<file path="src/rtl/mem_burst_reader.sv">
`default_nettype none
// ============================================================================
// Module     : mem_burst_reader
// Description: DEPTH x WIDTH memory with a write port; streams LEN-word bursts
//              from a start address over valid/ready, wrapping at DEPTH-1.
// Revision   : 1.0 - initial release
// ============================================================================
module mem_burst_reader #(
    parameter int WIDTH = 8,
    parameter int DEPTH = 17,
    parameter int AW    = 5,
    parameter int LW    = 8
) (
    input  logic             clk,
    input  logic             clear,
    input  logic             wr_en,
    input  logic [AW-1:0]    wr_addr,
    input  logic [WIDTH-1:0] wr_data,
    input  logic             start,
    input  logic [AW-1:0]    start_addr,
    input  logic [LW-1:0]    len,
    output logic [WIDTH-1:0] rd_data,
    output logic             rd_valid,
    input  logic             rd_ready,
    output logic             busy,
    output logic             done,
    output logic             err,
    output logic [LW-1:0]    rd_count
);

    localparam logic [AW-1:0] c_last_addr = AW'(DEPTH - 1);

    typedef enum logic [1:0] {
        S_IDLE  = 2'd0,
        S_FETCH = 2'd1,
        S_SEND  = 2'd2,
        S_DONE  = 2'd3
    } state_t;

    state_t             r_state;
    state_t             w_state_nxt;
    logic [WIDTH-1:0]   r_mem [DEPTH];
    logic [AW-1:0]      r_addr;
    logic [LW-1:0]      r_rem;
    logic               r_rej;
    logic               w_reject;
    logic               w_zero_len;

    assign w_reject   = (start_addr > c_last_addr);
    assign w_zero_len = (len == '0);

    // Storage is deliberately left out of reset so contents survive a clear.
    always_ff @(posedge clk) begin
        if (wr_en && (wr_addr <= c_last_addr)) begin
            r_mem[wr_addr] <= wr_data;
        end
    end

    always_ff @(posedge clk or posedge clear) begin
        if (clear) begin
            r_state <= S_IDLE;
        end else begin
            r_state <= w_state_nxt;
        end
    end

    always_comb begin
        w_state_nxt = r_state;
        case (r_state)
            S_IDLE: begin
                if (start) begin
                    w_state_nxt = (w_reject || w_zero_len) ? S_DONE : S_FETCH;
                end
            end
            S_FETCH: w_state_nxt = S_SEND;
            S_SEND: begin
                if (rd_ready) begin
                    w_state_nxt = (r_rem == LW'(1)) ? S_DONE : S_FETCH;
                end
            end
            S_DONE:  w_state_nxt = S_IDLE;
            default: w_state_nxt = S_IDLE;
        endcase
    end

    always_ff @(posedge clk or posedge clear) begin
        if (clear) begin
            r_addr   <= '0;
            r_rem    <= '0;
            r_rej    <= 1'b0;
            rd_data  <= '0;
            rd_valid <= 1'b0;
            rd_count <= '0;
        end else begin
            case (r_state)
                S_IDLE: begin
                    if (start) begin
                        r_rej    <= w_reject;
                        r_addr   <= start_addr;
                        r_rem    <= len;
                        rd_count <= '0;
                    end
                end
                // Non-blocking read returns the pre-write word on a same-cycle write.
                S_FETCH: begin
                    rd_data  <= r_mem[r_addr];
                    rd_valid <= 1'b1;
                end
                S_SEND: begin
                    if (rd_ready) begin
                        rd_valid <= 1'b0;
                        rd_count <= rd_count + LW'(1);
                        r_rem    <= r_rem - LW'(1);
                        r_addr   <= (r_addr == c_last_addr) ? '0 : r_addr + AW'(1);
                    end
                end
                default: ;
            endcase
        end
    end

    assign busy = (r_state != S_IDLE);
    assign done = (r_state == S_DONE);
    assign err  = (r_state == S_DONE) && r_rej;

endmodule
`default_nettype wire
</file>
<file path="config.mk">
export PLATFORM = ihp-sg13g2
export DESIGN_NAME = mem_burst_reader
export DESIGN_NICKNAME = d
export VERILOG_FILES = /design/src/rtl/mem_burst_reader.sv
export SDC_FILE = /design/constraint.sdc
export NUM_CORES = 1
export LEC_CHECK = 0
export BUFFER_PORTS_ARGS = -buffer_cell sg13g2_buf_4
export CORE_UTILIZATION = 60
export CTS_CLUSTER_SIZE = 7
export DETAILED_ROUTE_END_ITERATION = 12
export PLACE_DENSITY = 0.82
export SLEW_MARGIN = 20
export SYNTH_ARGS = -nofsm -noshare
export SYNTH_HDL_FRONTEND = slang
export SYNTH_SLANG_ARGS = --single-unit
export TNS_END_PERCENT = 50
</file>
<file path="constraint.sdc">
create_clock -name clk -period 3.3 [get_ports clk]
set_clock_uncertainty 0.05 [all_clocks]
set_input_delay 0.66 -clock clk [delete_from_list [all_inputs] [get_ports clk]]
set_output_delay 0.66 -clock clk [all_outputs]
set_load 0.05 [all_outputs]
</file>
==> impl_metrics.json, run 1 <==
{
  "status": "complete, but fails checks",
  "violations": "fanout limit",
  "path_class": "reg2reg",
  "fillers": 945,
  "antenna_found_initial": 0,
  "diodes": 0,
  "grt_remaining_overflow": 0,
  "cts.path.max_buffers": 3,
  "ys_ff_latch": 169,
  "fin_crit_sh": 0.544,
  "drv_slew": 0,
  "hold_path_depth": 2,
  "layout.nets": 896,
  "cp.required_ns": 3.49,
  "synth_area_leaders": "dfrbpq_1 (56%), mux2_1 (17%), mux4_1 (6.2%)",
  "pre_cts_ws_ns": 1.29,
  "routedWlPerCell_um": 30.6,
  "cts_root_buffer": "buf_8",
  "sw_frac_of_total": 0.232,
  "cts.clk_slew.worst_paths_ns": 0.03,
  "holdPathEnd": "rd_valid",
  "numPortBuffers": 50,
  "period_minus_slack_ns": 1.80,
  "drc_errors": 0,
  "cts_setup_buffers": 0,
  "internal_power_mw": 5.62,
  "crit_fanout": 6,
  "leakage_nw": 564,
  "hpwl_um": 19600,
  "hp-class": "reg2reg",
  "worst_slack_ns": 1.50,
  "drv_fanout": 1,
  "hold_start": "rd_valid",
  "tightest_slew_ns": 0.634,
  "vias": 5595,
  "first_iter_violations": 321,
  "cts_buffers": 49,
  "syn_area_per_cell_um2": 22.9,
  "via_per_inst": 6.42,
  "final.setup.tns_ns": 0,
  "synthCells": 647,
  "ys_types": 39,
  "cp-start-kind": "flop",
  "die_y_um": 192,
  "postRouteWirelength_um": 26700,
  "hold_violations": 0,
  "sequentialPowerShare": 0.497,
  "crit-reg2reg-launch": "r_addr[2]",
  "netlist_area_um2": 14800,
  "yosys_warnings": 1,
  "rows": 41,
  "cap_violations": 0,
  "core_um2": 24300,
  "power_density_nw_per_um2": 415,
  "area_growth_pct": 19.0,
  "max_freq_ghz": 0.557,
  "place_congestion": 0.462,
  "track_usage": 0.0987,
  "grt_pass1_vias": 5712,
  "pwr-share-comb": 0.216,
  "r2r_end": "rd_data[3]",
  "n_tap_cell": 0,
  "clk_latency_ns": 0.38,
  "synth_top_cell_area_share": 0.558,
  "grt_max_degree": 17,
  "yosysTopAreaCell": "dfrbpq_1",
  "cts_tree": "built",
  "r2r_setup_slack_ns": 1.50,
  "firstDrtPassIters": 4,
  "grt_pass1_wl_um": 41200,
  "p_clk_frac": 0.288,
  "maxSlewHeadroom": 0.747,
  "io_pins": 51,
  "regArea_um2": 8280,
  "multi_input_area_um2": 5710,
  "vdd.ir_drop.worst_mv": 6.10,
  "worst_setup_path_end_kind": "flop",
  "cts_resized": 0,
  "switchingPower_mw": 1.70,
  "initial_core_util": 0.610,
  "ys_seq_area_frac": 0.558,
  "dieArea_um2": 37000,
  "final_antenna_net_count": 0,
  "die_w_um": 192,
  "hold_buffers": 0,
  "drive_above_1_share": 0.125,
  "setup_viol": 0,
  "cp.arrival_ns": 1.98,
  "grt_setup_unrepaired": "no",
  "cts_num_sinks": 169,
  "rr_worst_depth": 7,
  "cts.htree.levels": 5
}
## cell usage after synthesis
library cell and count:
dfrbpq_1 169, mux2_1 141, a21oi_1 29, nand2_1 28, nor2_1 28, o21ai_1 28, mux4_1 24, a22oi_1 23
nand2b_1 23, buf_2 22, buf_1 20, nand3_1 17, inv_1 13, buf_8 10, buf_4 9, nand4_1 8
and2_1 6, nor2b_1 6, nor3_1 6, xor2_1 6, a21o_1 4, nor2_2 4, nor4_1 4, nand3b_1 3
a221oi_1 2, and3_1 1, and4_1 1, buf_16 1, inv_2 1, mux2_2 1, nand2_2 1, nor2b_2 1
nor3_2 1, nor4_2 1, or2_1 1, or3_1 1, or4_1 1, tiehi 1, xnor2_1 1
## worst max-delay path, cell delays in order, from the launching register on
cell and delay, ns:
dfrbpq_1 0.28, buf_1 0.26, buf_1 0.32, mux4_1 0.32, a22oi_1 0.11, a21oi_1 0.10, a21oi_1 0.11, a21oi_1 0.10
## layout by cell type, fill, tap and decap left out, drive strengths merged
cell type	instances
xor2	6
mux2	142
a21o	4
nor2b	7
xnor2	1
mux4	24
nand3	17
nor3	7
o21ai	28
or2	1
or3	1
and3	1
nand2b	23
or4	1
and4	1
a21oi	29
nor4	5
a221oi	2
nand3b	3
buf	143
nand4	8
a22oi	23
inv	23
nor2	32
tiehi	136
nand2	29
dfrbpq	169
and2	6
## cell families after synthesis
group | count (synthesis) | share of synthesized area
AO/OA/AOI/OAI | 86 | 0.0571
XOR/XNOR | 7 | 0.00685
buffers and inverters | 76 | 0.0563
flip-flops | 169 | 0.558
multiplexers | 166 | 0.235
other | 1 | 0.000489
AND/OR/NAND/NOR | 142 | 0.0856
## power groups by stage
stage / Sequential, mW / Combinational (mW) / Clock [mW]
final: 3.63 / 1.58 / 2.11
after global routing: 3.67 / 1.69 / 2.21
after CTS: 3.63 / 1.57 / 2.12
after detailed placement: 3.65 / 1.55 / 0
after global placement: 3.63 / 1.50 / 0
after floorplan: 3.65 / 1.23 / 0
## sequential cells by signal (all words and copies together) (netlist names)
register,flops
rd_count,8
r_rem,8
r_state,2
r_mem,136
rd_data,8
r_rej,1
r_addr,5
rd_valid,1
## worst max path at each step
stage / from / slack (ns) / depth (start not counted) / end
after global routing: r_addr[2] / 1.37 / 7 / rd_data[3]
after floorplan: r_state[1] / 1.78 / 3 / err
after CTS: r_addr[2] / 1.50 / 7 / rd_data[3]
after detailed placement: wr_addr[1] / 1.29 / 5 / r_mem[16][0]
after global placement: wr_addr[1] / 1.33 / 5 / r_mem[16][1]
final: r_addr[2] / 1.50 / 7 / rd_data[3]
## area by class of cell
| cell class | count | area share |
|---|---|---|
| Timing Repair Buffer | 94 | 0.0592 |
| Multi-Input combinational cell | 401 | 0.324 |
| Clock inverter | 9 | 0.00277 |
| Sequential cell | 169 | 0.469 |
| Clock buffer | 49 | 0.0852 |
| Tie cell | 136 | 0.0559 |
| Inverter | 14 | 0.00442 |
## per-layer routing
metal / wire length (um) / track usage
Metal5: 0 / 0
Metal4: 1070 / 0.00169
Metal3: 11100 / 0.147
Metal2: 14500 / 0.258
## metrics by stage
stage / area [um^2] / hold WS (ns) / utilization / total power, mW / instances
global placement: 16100 / 0.233 / 0.662 / 5.13 / 814
CTS: 17700 / 0.245 / 0.726 / 7.32 / 872
detailed placement: 16100 / 0.236 / 0.662 / 5.20 / 814
finish: 17700 / 0.243 / 0.726 / 7.32 / 872
global route: 17700 / 0.264 / 0.726 / 7.58 / 872
floorplan: 15800 / 0.228 / - / 4.88 / 782
No activity file was read; power rests on OpenSTA's default activity.
==> run 2: changes to the inputs <==
==> constraint.sdc (replaced) <==
create_clock -name clk -period 1.9 [get_ports clk]
set_clock_uncertainty 0.05 [all_clocks]
set_input_delay 0.38 -clock clk [delete_from_list [all_inputs] [get_ports clk]]
set_output_delay 0.38 -clock clk [all_outputs]
set_load 0.05 [all_outputs]
==> run 2 against run 1 <==
The flow still finishes with violations (fanout limit); cell count is 3.0% higher; die area stayed put; wire length is 1.8% higher; sequential cell count stayed put; power is 75% higher; critical path type is now reg2out.
==> impl_metrics.json, run 2 (synthesis results as in run 1) <==
{
  "layout_commonest_cell": "dfrbpq_1",
  "p_clk_frac": 0.288,
  "path_class": "reg2out",
  "leakage_nw": 547,
  "metal3_length_um": 11100,
  "rows": 41,
  "drv_slew": 0,
  "worst_setup_path_end_kind": "output pin",
  "drv_fanout": 1,
  "regMostFlops": "r_mem",
  "violations": "fanout limit",
  "crit-reg2reg-launch": "r_addr[2]",
  "core_um2": 24300,
  "largest_reg_flops": 136,
  "grt_setup_unrepaired": "no",
  "internal_power_mw": 9.80,
  "cts_num_sinks": 169,
  "die_w_um": 192,
  "cts_buffers": 49,
  "cp_cell_sequence": "inv_1 -> nor3_1 -> buf_4",
  "track_usage": 0.0999,
  "max_freq_ghz": 0.670,
  "cp.arrival_ns": 1.06,
  "rr_worst_depth": 7,
  "r2r_setup_slack_ns": 0.41,
  "cts.path.max_buffers": 3,
  "crit_path_top_delay_cell": "dfrbpq_1",
  "place_congestion": 0.468,
  "cts_tree": "built",
  "hp-class": "in2reg",
  "hpwl_um": 19700,
  "cts_resized": 0,
  "tightest_slew_ns": 0.551,
  "cts.clk_slew.worst_paths_ns": 0.03,
  "final_cell_mix": "dfrbpq_1 (169), mux2_1 (141), tiehi (136)",
  "sequentialPowerShare": 0.493,
  "cts.htree.levels": 5,
  "crit_start": "r_state[1]",
  "routedWlPerCell_um": 30.2,
  "switchingPower_mw": 2.99,
  "final.setup.tns_ns": 0,
  "cp-start-kind": "flop",
  "dp.cells": 840,
  "io_pins": 51,
  "final_antenna_net_count": 0,
  "initial_core_util": 0.610,
  "cts_root_buffer": "buf_8",
  "critPathMaxStageDelay_ns": 0.25,
  "setup_viol": 0,
  "wl_metal2_um": 15000,
  "numPortBuffers": 50,
  "grt_pass1_vias": 5859,
  "fillers": 961,
  "hold_buffers": 0,
  "power_mw": 12.8,
  "status": "complete, but fails checks",
  "r2r_end": "rd_data[1]",
  "grt_pass1_wl_um": 41800,
  "crit_fanout": 7,
  "diodes": 0,
  "postRouteWirelength_um": 27100,
  "period_minus_slack_ns": 1.49,
  "power_density_nw_per_um2": 715,
  "drc_errors": 0,
  "cts_setup_buffers": 0,
  "vdd.ir_drop.worst_mv": 5.29,
  "firstDrtPassIters": 4,
  "vias": 5669,
  "fin_crit_sh": 0.785,
  "hold_violations": 0,
  "via_per_inst": 6.31,
  "sw_frac_of_total": 0.234,
  "first_iter_violations": 267,
  "fin_util": 0.736,
  "clk_latency_ns": 0.38,
  "grt_max_degree": 17,
  "fin_hold_ws_ns": 0.124,
  "drive_above_1_share": 0.131,
  "area_growth_pct": 20.7,
  "n_tap_cell": 0,
  "cp.required_ns": 1.47,
  "antenna_found_initial": 0,
  "wl_metal4_um": 1020,
  "pwr-share-comb": 0.218,
  "layout.nets": 922,
  "final_cells": 898,
  "maxSlewHeadroom": 0.780,
  "endpoint": "err",
  "grt_remaining_overflow": 0,
  "cap_violations": 0,
  "die_y_um": 192,
  "dieArea_um2": 37000
}
==> run 2: how the worst min path moves through the flow <==
stage                     from         end  slack [ns]  depth (start not counted)
floorplan             r_rem[7]    r_rem[7]        0.23                          2
CTS                   rd_ready    rd_valid        0.10                          2
global route          rd_ready    rd_valid        0.09                          2
detailed placement  rd_data[6]  rd_data[6]        0.24                          2
finish                rd_ready    rd_valid        0.12                          2
global placement    rd_data[6]  rd_data[6]        0.23                          2
==> run 2: metal layers <==
metal   part of all wire  vias to the layer above  global-route usage
Metal4             0.038                        0             0.00301
Metal1                 -                     2827                   -
Metal5                 0                        -                   0
Metal3              0.41                      170               0.147
Metal2              0.55                     2672               0.262
==> run 2: area by class of cell <==
type | count | area (um^2) | area share
Sequential cell | 169 | 8280 | 0.462
Multi-Input combinational cell | 401 | 5710 | 0.319
Clock buffer | 49 | 1500 | 0.0840
Timing Repair Buffer | 120 | 1290 | 0.0723
Tie cell | 136 | 987 | 0.0551
Inverter | 14 | 78.0 | 0.00436
Clock inverter | 9 | 49.0 | 0.00274
==> run 2: power groups by stage <==
stage | combinational [mW] | clock (mW) | sequential [mW]
6_report | 2.79 | 3.69 | 6.31
5_1_grt | 3.00 | 3.86 | 6.38
4_1_cts | 2.78 | 3.70 | 6.31
3_5_place_dp | 2.74 | 0 | 6.34
3_3_place_gp | 2.66 | 0 | 6.30
2_1_floorplan | 2.13 | 0 | 6.34
==> run 2: through the flow <==
| stage | instance area (um^2) | setup WS, ns |
|---|---|---|
| final | 17900 | 0.408 |
| after global routing | 17900 | 0.325 |
| after CTS | 17900 | 0.401 |
| after detailed placement | 16300 | 0.354 |
| after global placement | 16300 | 0.418 |
| after floorplan | 15800 | 0.656 |
==> run 2: worst max-delay path: cells and delay by family (launching register included) <==
kind          cells  cell delay (ns)
buf+inv           2             0.28
flops             1             0.25
simple gates      1             0.15
==> run 3: changes to the inputs <==
--- a/config.mk
+++ b/config.mk
@@ -6,10 +6,10 @@
 export NUM_CORES = 1
 export LEC_CHECK = 0
 export BUFFER_PORTS_ARGS = -buffer_cell sg13g2_buf_4
-export CORE_UTILIZATION = 60
+export CORE_UTILIZATION = 54
 export CTS_CLUSTER_SIZE = 7
 export DETAILED_ROUTE_END_ITERATION = 12
-export PLACE_DENSITY = 0.82
+export PLACE_DENSITY = 0.78
 export SLEW_MARGIN = 20
 export SYNTH_ARGS = -nofsm -noshare
 export SYNTH_HDL_FRONTEND = slang
==> constraint.sdc (replaced) <==
create_clock -name clk -period 1.2 [get_ports clk]
set_clock_uncertainty 0.05 [all_clocks]
set_input_delay 0.24 -clock clk [delete_from_list [all_inputs] [get_ports clk]]
set_output_delay 0.24 -clock clk [all_outputs]
set_load 0.05 [all_outputs]
==> run 3 against run 2 <==
The flow finishes with violations (fanout limit, setup timing); cell area is 4.1% higher; count of clock-buffer cells in the layout is 1 higher; sequential cell count stayed put; first-iteration DRC count is 39% higher; non-clock buffer count is 24 higher; cell count is 2.8% higher; sequential power is 58% higher; critical endpoint is now rd_count[7]; largest power group unchanged.
==> impl_metrics.json, run 3 (synthesis results as in run 1) <==
{
  "status": "complete, but fails checks",
  "violations": "fanout limit, setup timing",
  "routedWlPerCell_um": 29.6,
  "max_freq_ghz": 0.832,
  "die_y_um": 201,
  "antenna_found_initial": 0,
  "core_um2": 26800,
  "via_per_inst": 6.13,
  "numPortBuffers": 50,
  "cts_num_sinks": 169,
  "sequentialPowerShare": 0.480,
  "grt_max_degree": 17,
  "cts.htree.levels": 5,
  "postRouteWirelength_um": 27300,
  "vdd.ir_drop.worst_mv": 15.3,
  "area_growth_pct": 25.6,
  "grt_setup_unrepaired": "yes",
  "diodes": 0,
  "cts_tree": "built",
  "firstDrtPassIters": 4,
  "grt_pass1_vias": 6021,
  "leakage_nw": 678,
  "regMostFlops": "r_mem",
  "track_usage": 0.0924,
  "pwr-share-comb": 0.240,
  "initial_core_util": 0.553,
  "grt_pass1_wl_um": 42200,
  "layout_commonest_cell": "dfrbpq_1",
  "cp-start-kind": "input port",
  "drv_fanout": 1,
  "place_congestion": 0.473,
  "cap_violations": 0,
  "clk_latency_ns": 0.37,
  "pre_cts_ws_ns": -0.122,
  "cp_top_family": "simple AND/OR/NAND/NOR gates",
  "path_class": "in2reg",
  "dp.cells": 861,
  "cts_buffers": 49,
  "p_clk_frac": 0.280,
  "final_antenna_net_count": 0,
  "hpwl_um": 20400,
  "largest_reg_flops": 136,
  "final_cells": 923,
  "grt_remaining_overflow": 0,
  "power_density_nw_per_um2": 1120,
  "fin_crit_sh": 1.00,
  "cts.path.max_buffers": 3,
  "dieArea_um2": 40300,
  "worst_slack_ns": -0.00134,
  "setup_viol": 1,
  "n_tap_cell": 0,
  "cts_root_buffer": "buf_8",
  "crit_buf_inv": 2,
  "layout.nets": 946,
  "cp.arrival_ns": 1.39,
  "crit_fanout": 4,
  "crit_path_top_delay_cell": "dlygate4sd3_1",
  "first_iter_violations": 372,
  "fin_hold_ws_ns": 0.0283,
  "worst_setup_path_end_kind": "flop",
  "cp_cell_sequence": "dlygate4sd3_1 -> buf_4 -> mux2_2 -> and4_1 -> nand4_1 -> xor2_1 -> nor2_2",
  "cts.clk_slew.worst_paths_ns": 0.03,
  "drive_above_1_share": 0.189,
  "power_mw": 20.8,
  "io_pins": 51,
  "drc_errors": 0,
  "final.setup.tns_ns": -0.00134,
  "rows": 43,
  "final_cell_mix": "dfrbpq_1 (163), mux2_1 (141), tiehi (136)",
  "drv_slew": 0,
  "period_minus_slack_ns": 1.20,
  "tightest_slew_ns": 0.232,
  "hold_violations": 0,
  "maxSlewHeadroom": 0.908,
  "vias": 5657,
  "critPathMaxStageDelay_ns": 0.35,
  "fillers": 1106,
  "sw_frac_of_total": 0.232,
  "cp.required_ns": 1.39,
  "die_w_um": 201,
  "switchingPower_mw": 4.83,
  "hp-class": "in2reg",
  "internal_power_mw": 16.0
}
run 3: timing repair:
item	CTS	global route
setup buffers	1	0
endpoints found under the setup margin	14	16
hold buffers	2	0
hold endpoints to repair	2	0
resized for setup	11	16
pin swaps	5	14
run 3: layer usage:
layer	part of all wire	wire, um	global-route usage
Metal2	0.55	15000	0.238
Metal4	0.036	973	0.00211
Metal5	0.0011	30	0
Metal3	0.42	11300	0.140
run 3: power groups by stage:
stage	logic (mW)	registers [mW]	clock network (mW)
2_1_floorplan	3.38	10.0	0
3_5_place_dp	4.70	10.0	0
6_report	5.00	10.0	5.84
4_1_cts	4.80	9.98	5.87
5_1_grt	5.35	10.1	6.13
3_3_place_gp	4.61	9.97	0
run 3: worst register-to-register path: stages (launching register included):
cell and delay [ns]:
dfrbpq_2 0.21, buf_16 0.09, buf_8 0.10, mux4_1 0.25, a22oi_1 0.12, a21oi_2 0.10, a21oi_2 0.09, a21oi_2 0.07
run 3: path summary, 6_finish.rpt:
kind | end | slack, ns | cells after the start | from
max | rd_count[7] | -0.001 | 7 | rd_ready
max reg2reg | rd_data[4] | -0.001 | 7 | r_addr[2]
min | r_mem[13][2] | 0.03 | 2 | wr_data[2]
max in group asynchronous | r_addr[0] | 0.71 | 4 | clear
min in group asynchronous | rd_count[4] | 0.10 | 2 | clear
min reg2reg | rd_data[6] | 0.24 | 2 | rd_data[6]
run 3: area by class of cell:
| type | instances | area [um^2] | area share |
|---|---|---|---|
| multi-input combinational | 401 | 5770 | 0.310 |
| tie | 136 | 987 | 0.0530 |
| inverter | 14 | 79.8 | 0.00429 |
| clock buffer | 50 | 1510 | 0.0811 |
| clock inverter | 9 | 49.0 | 0.00263 |
| sequential | 169 | 8290 | 0.445 |
| timing repair buffer | 144 | 1940 | 0.104 |
run 3: per-stage QoR:
stage | area [um^2] | utilization
global route | 18600 | 0.694
global placement | 16900 | 0.628
detailed placement | 16900 | 0.628
finish | 18600 | 0.694
CTS | 18500 | 0.689
floorplan | 15800 | -
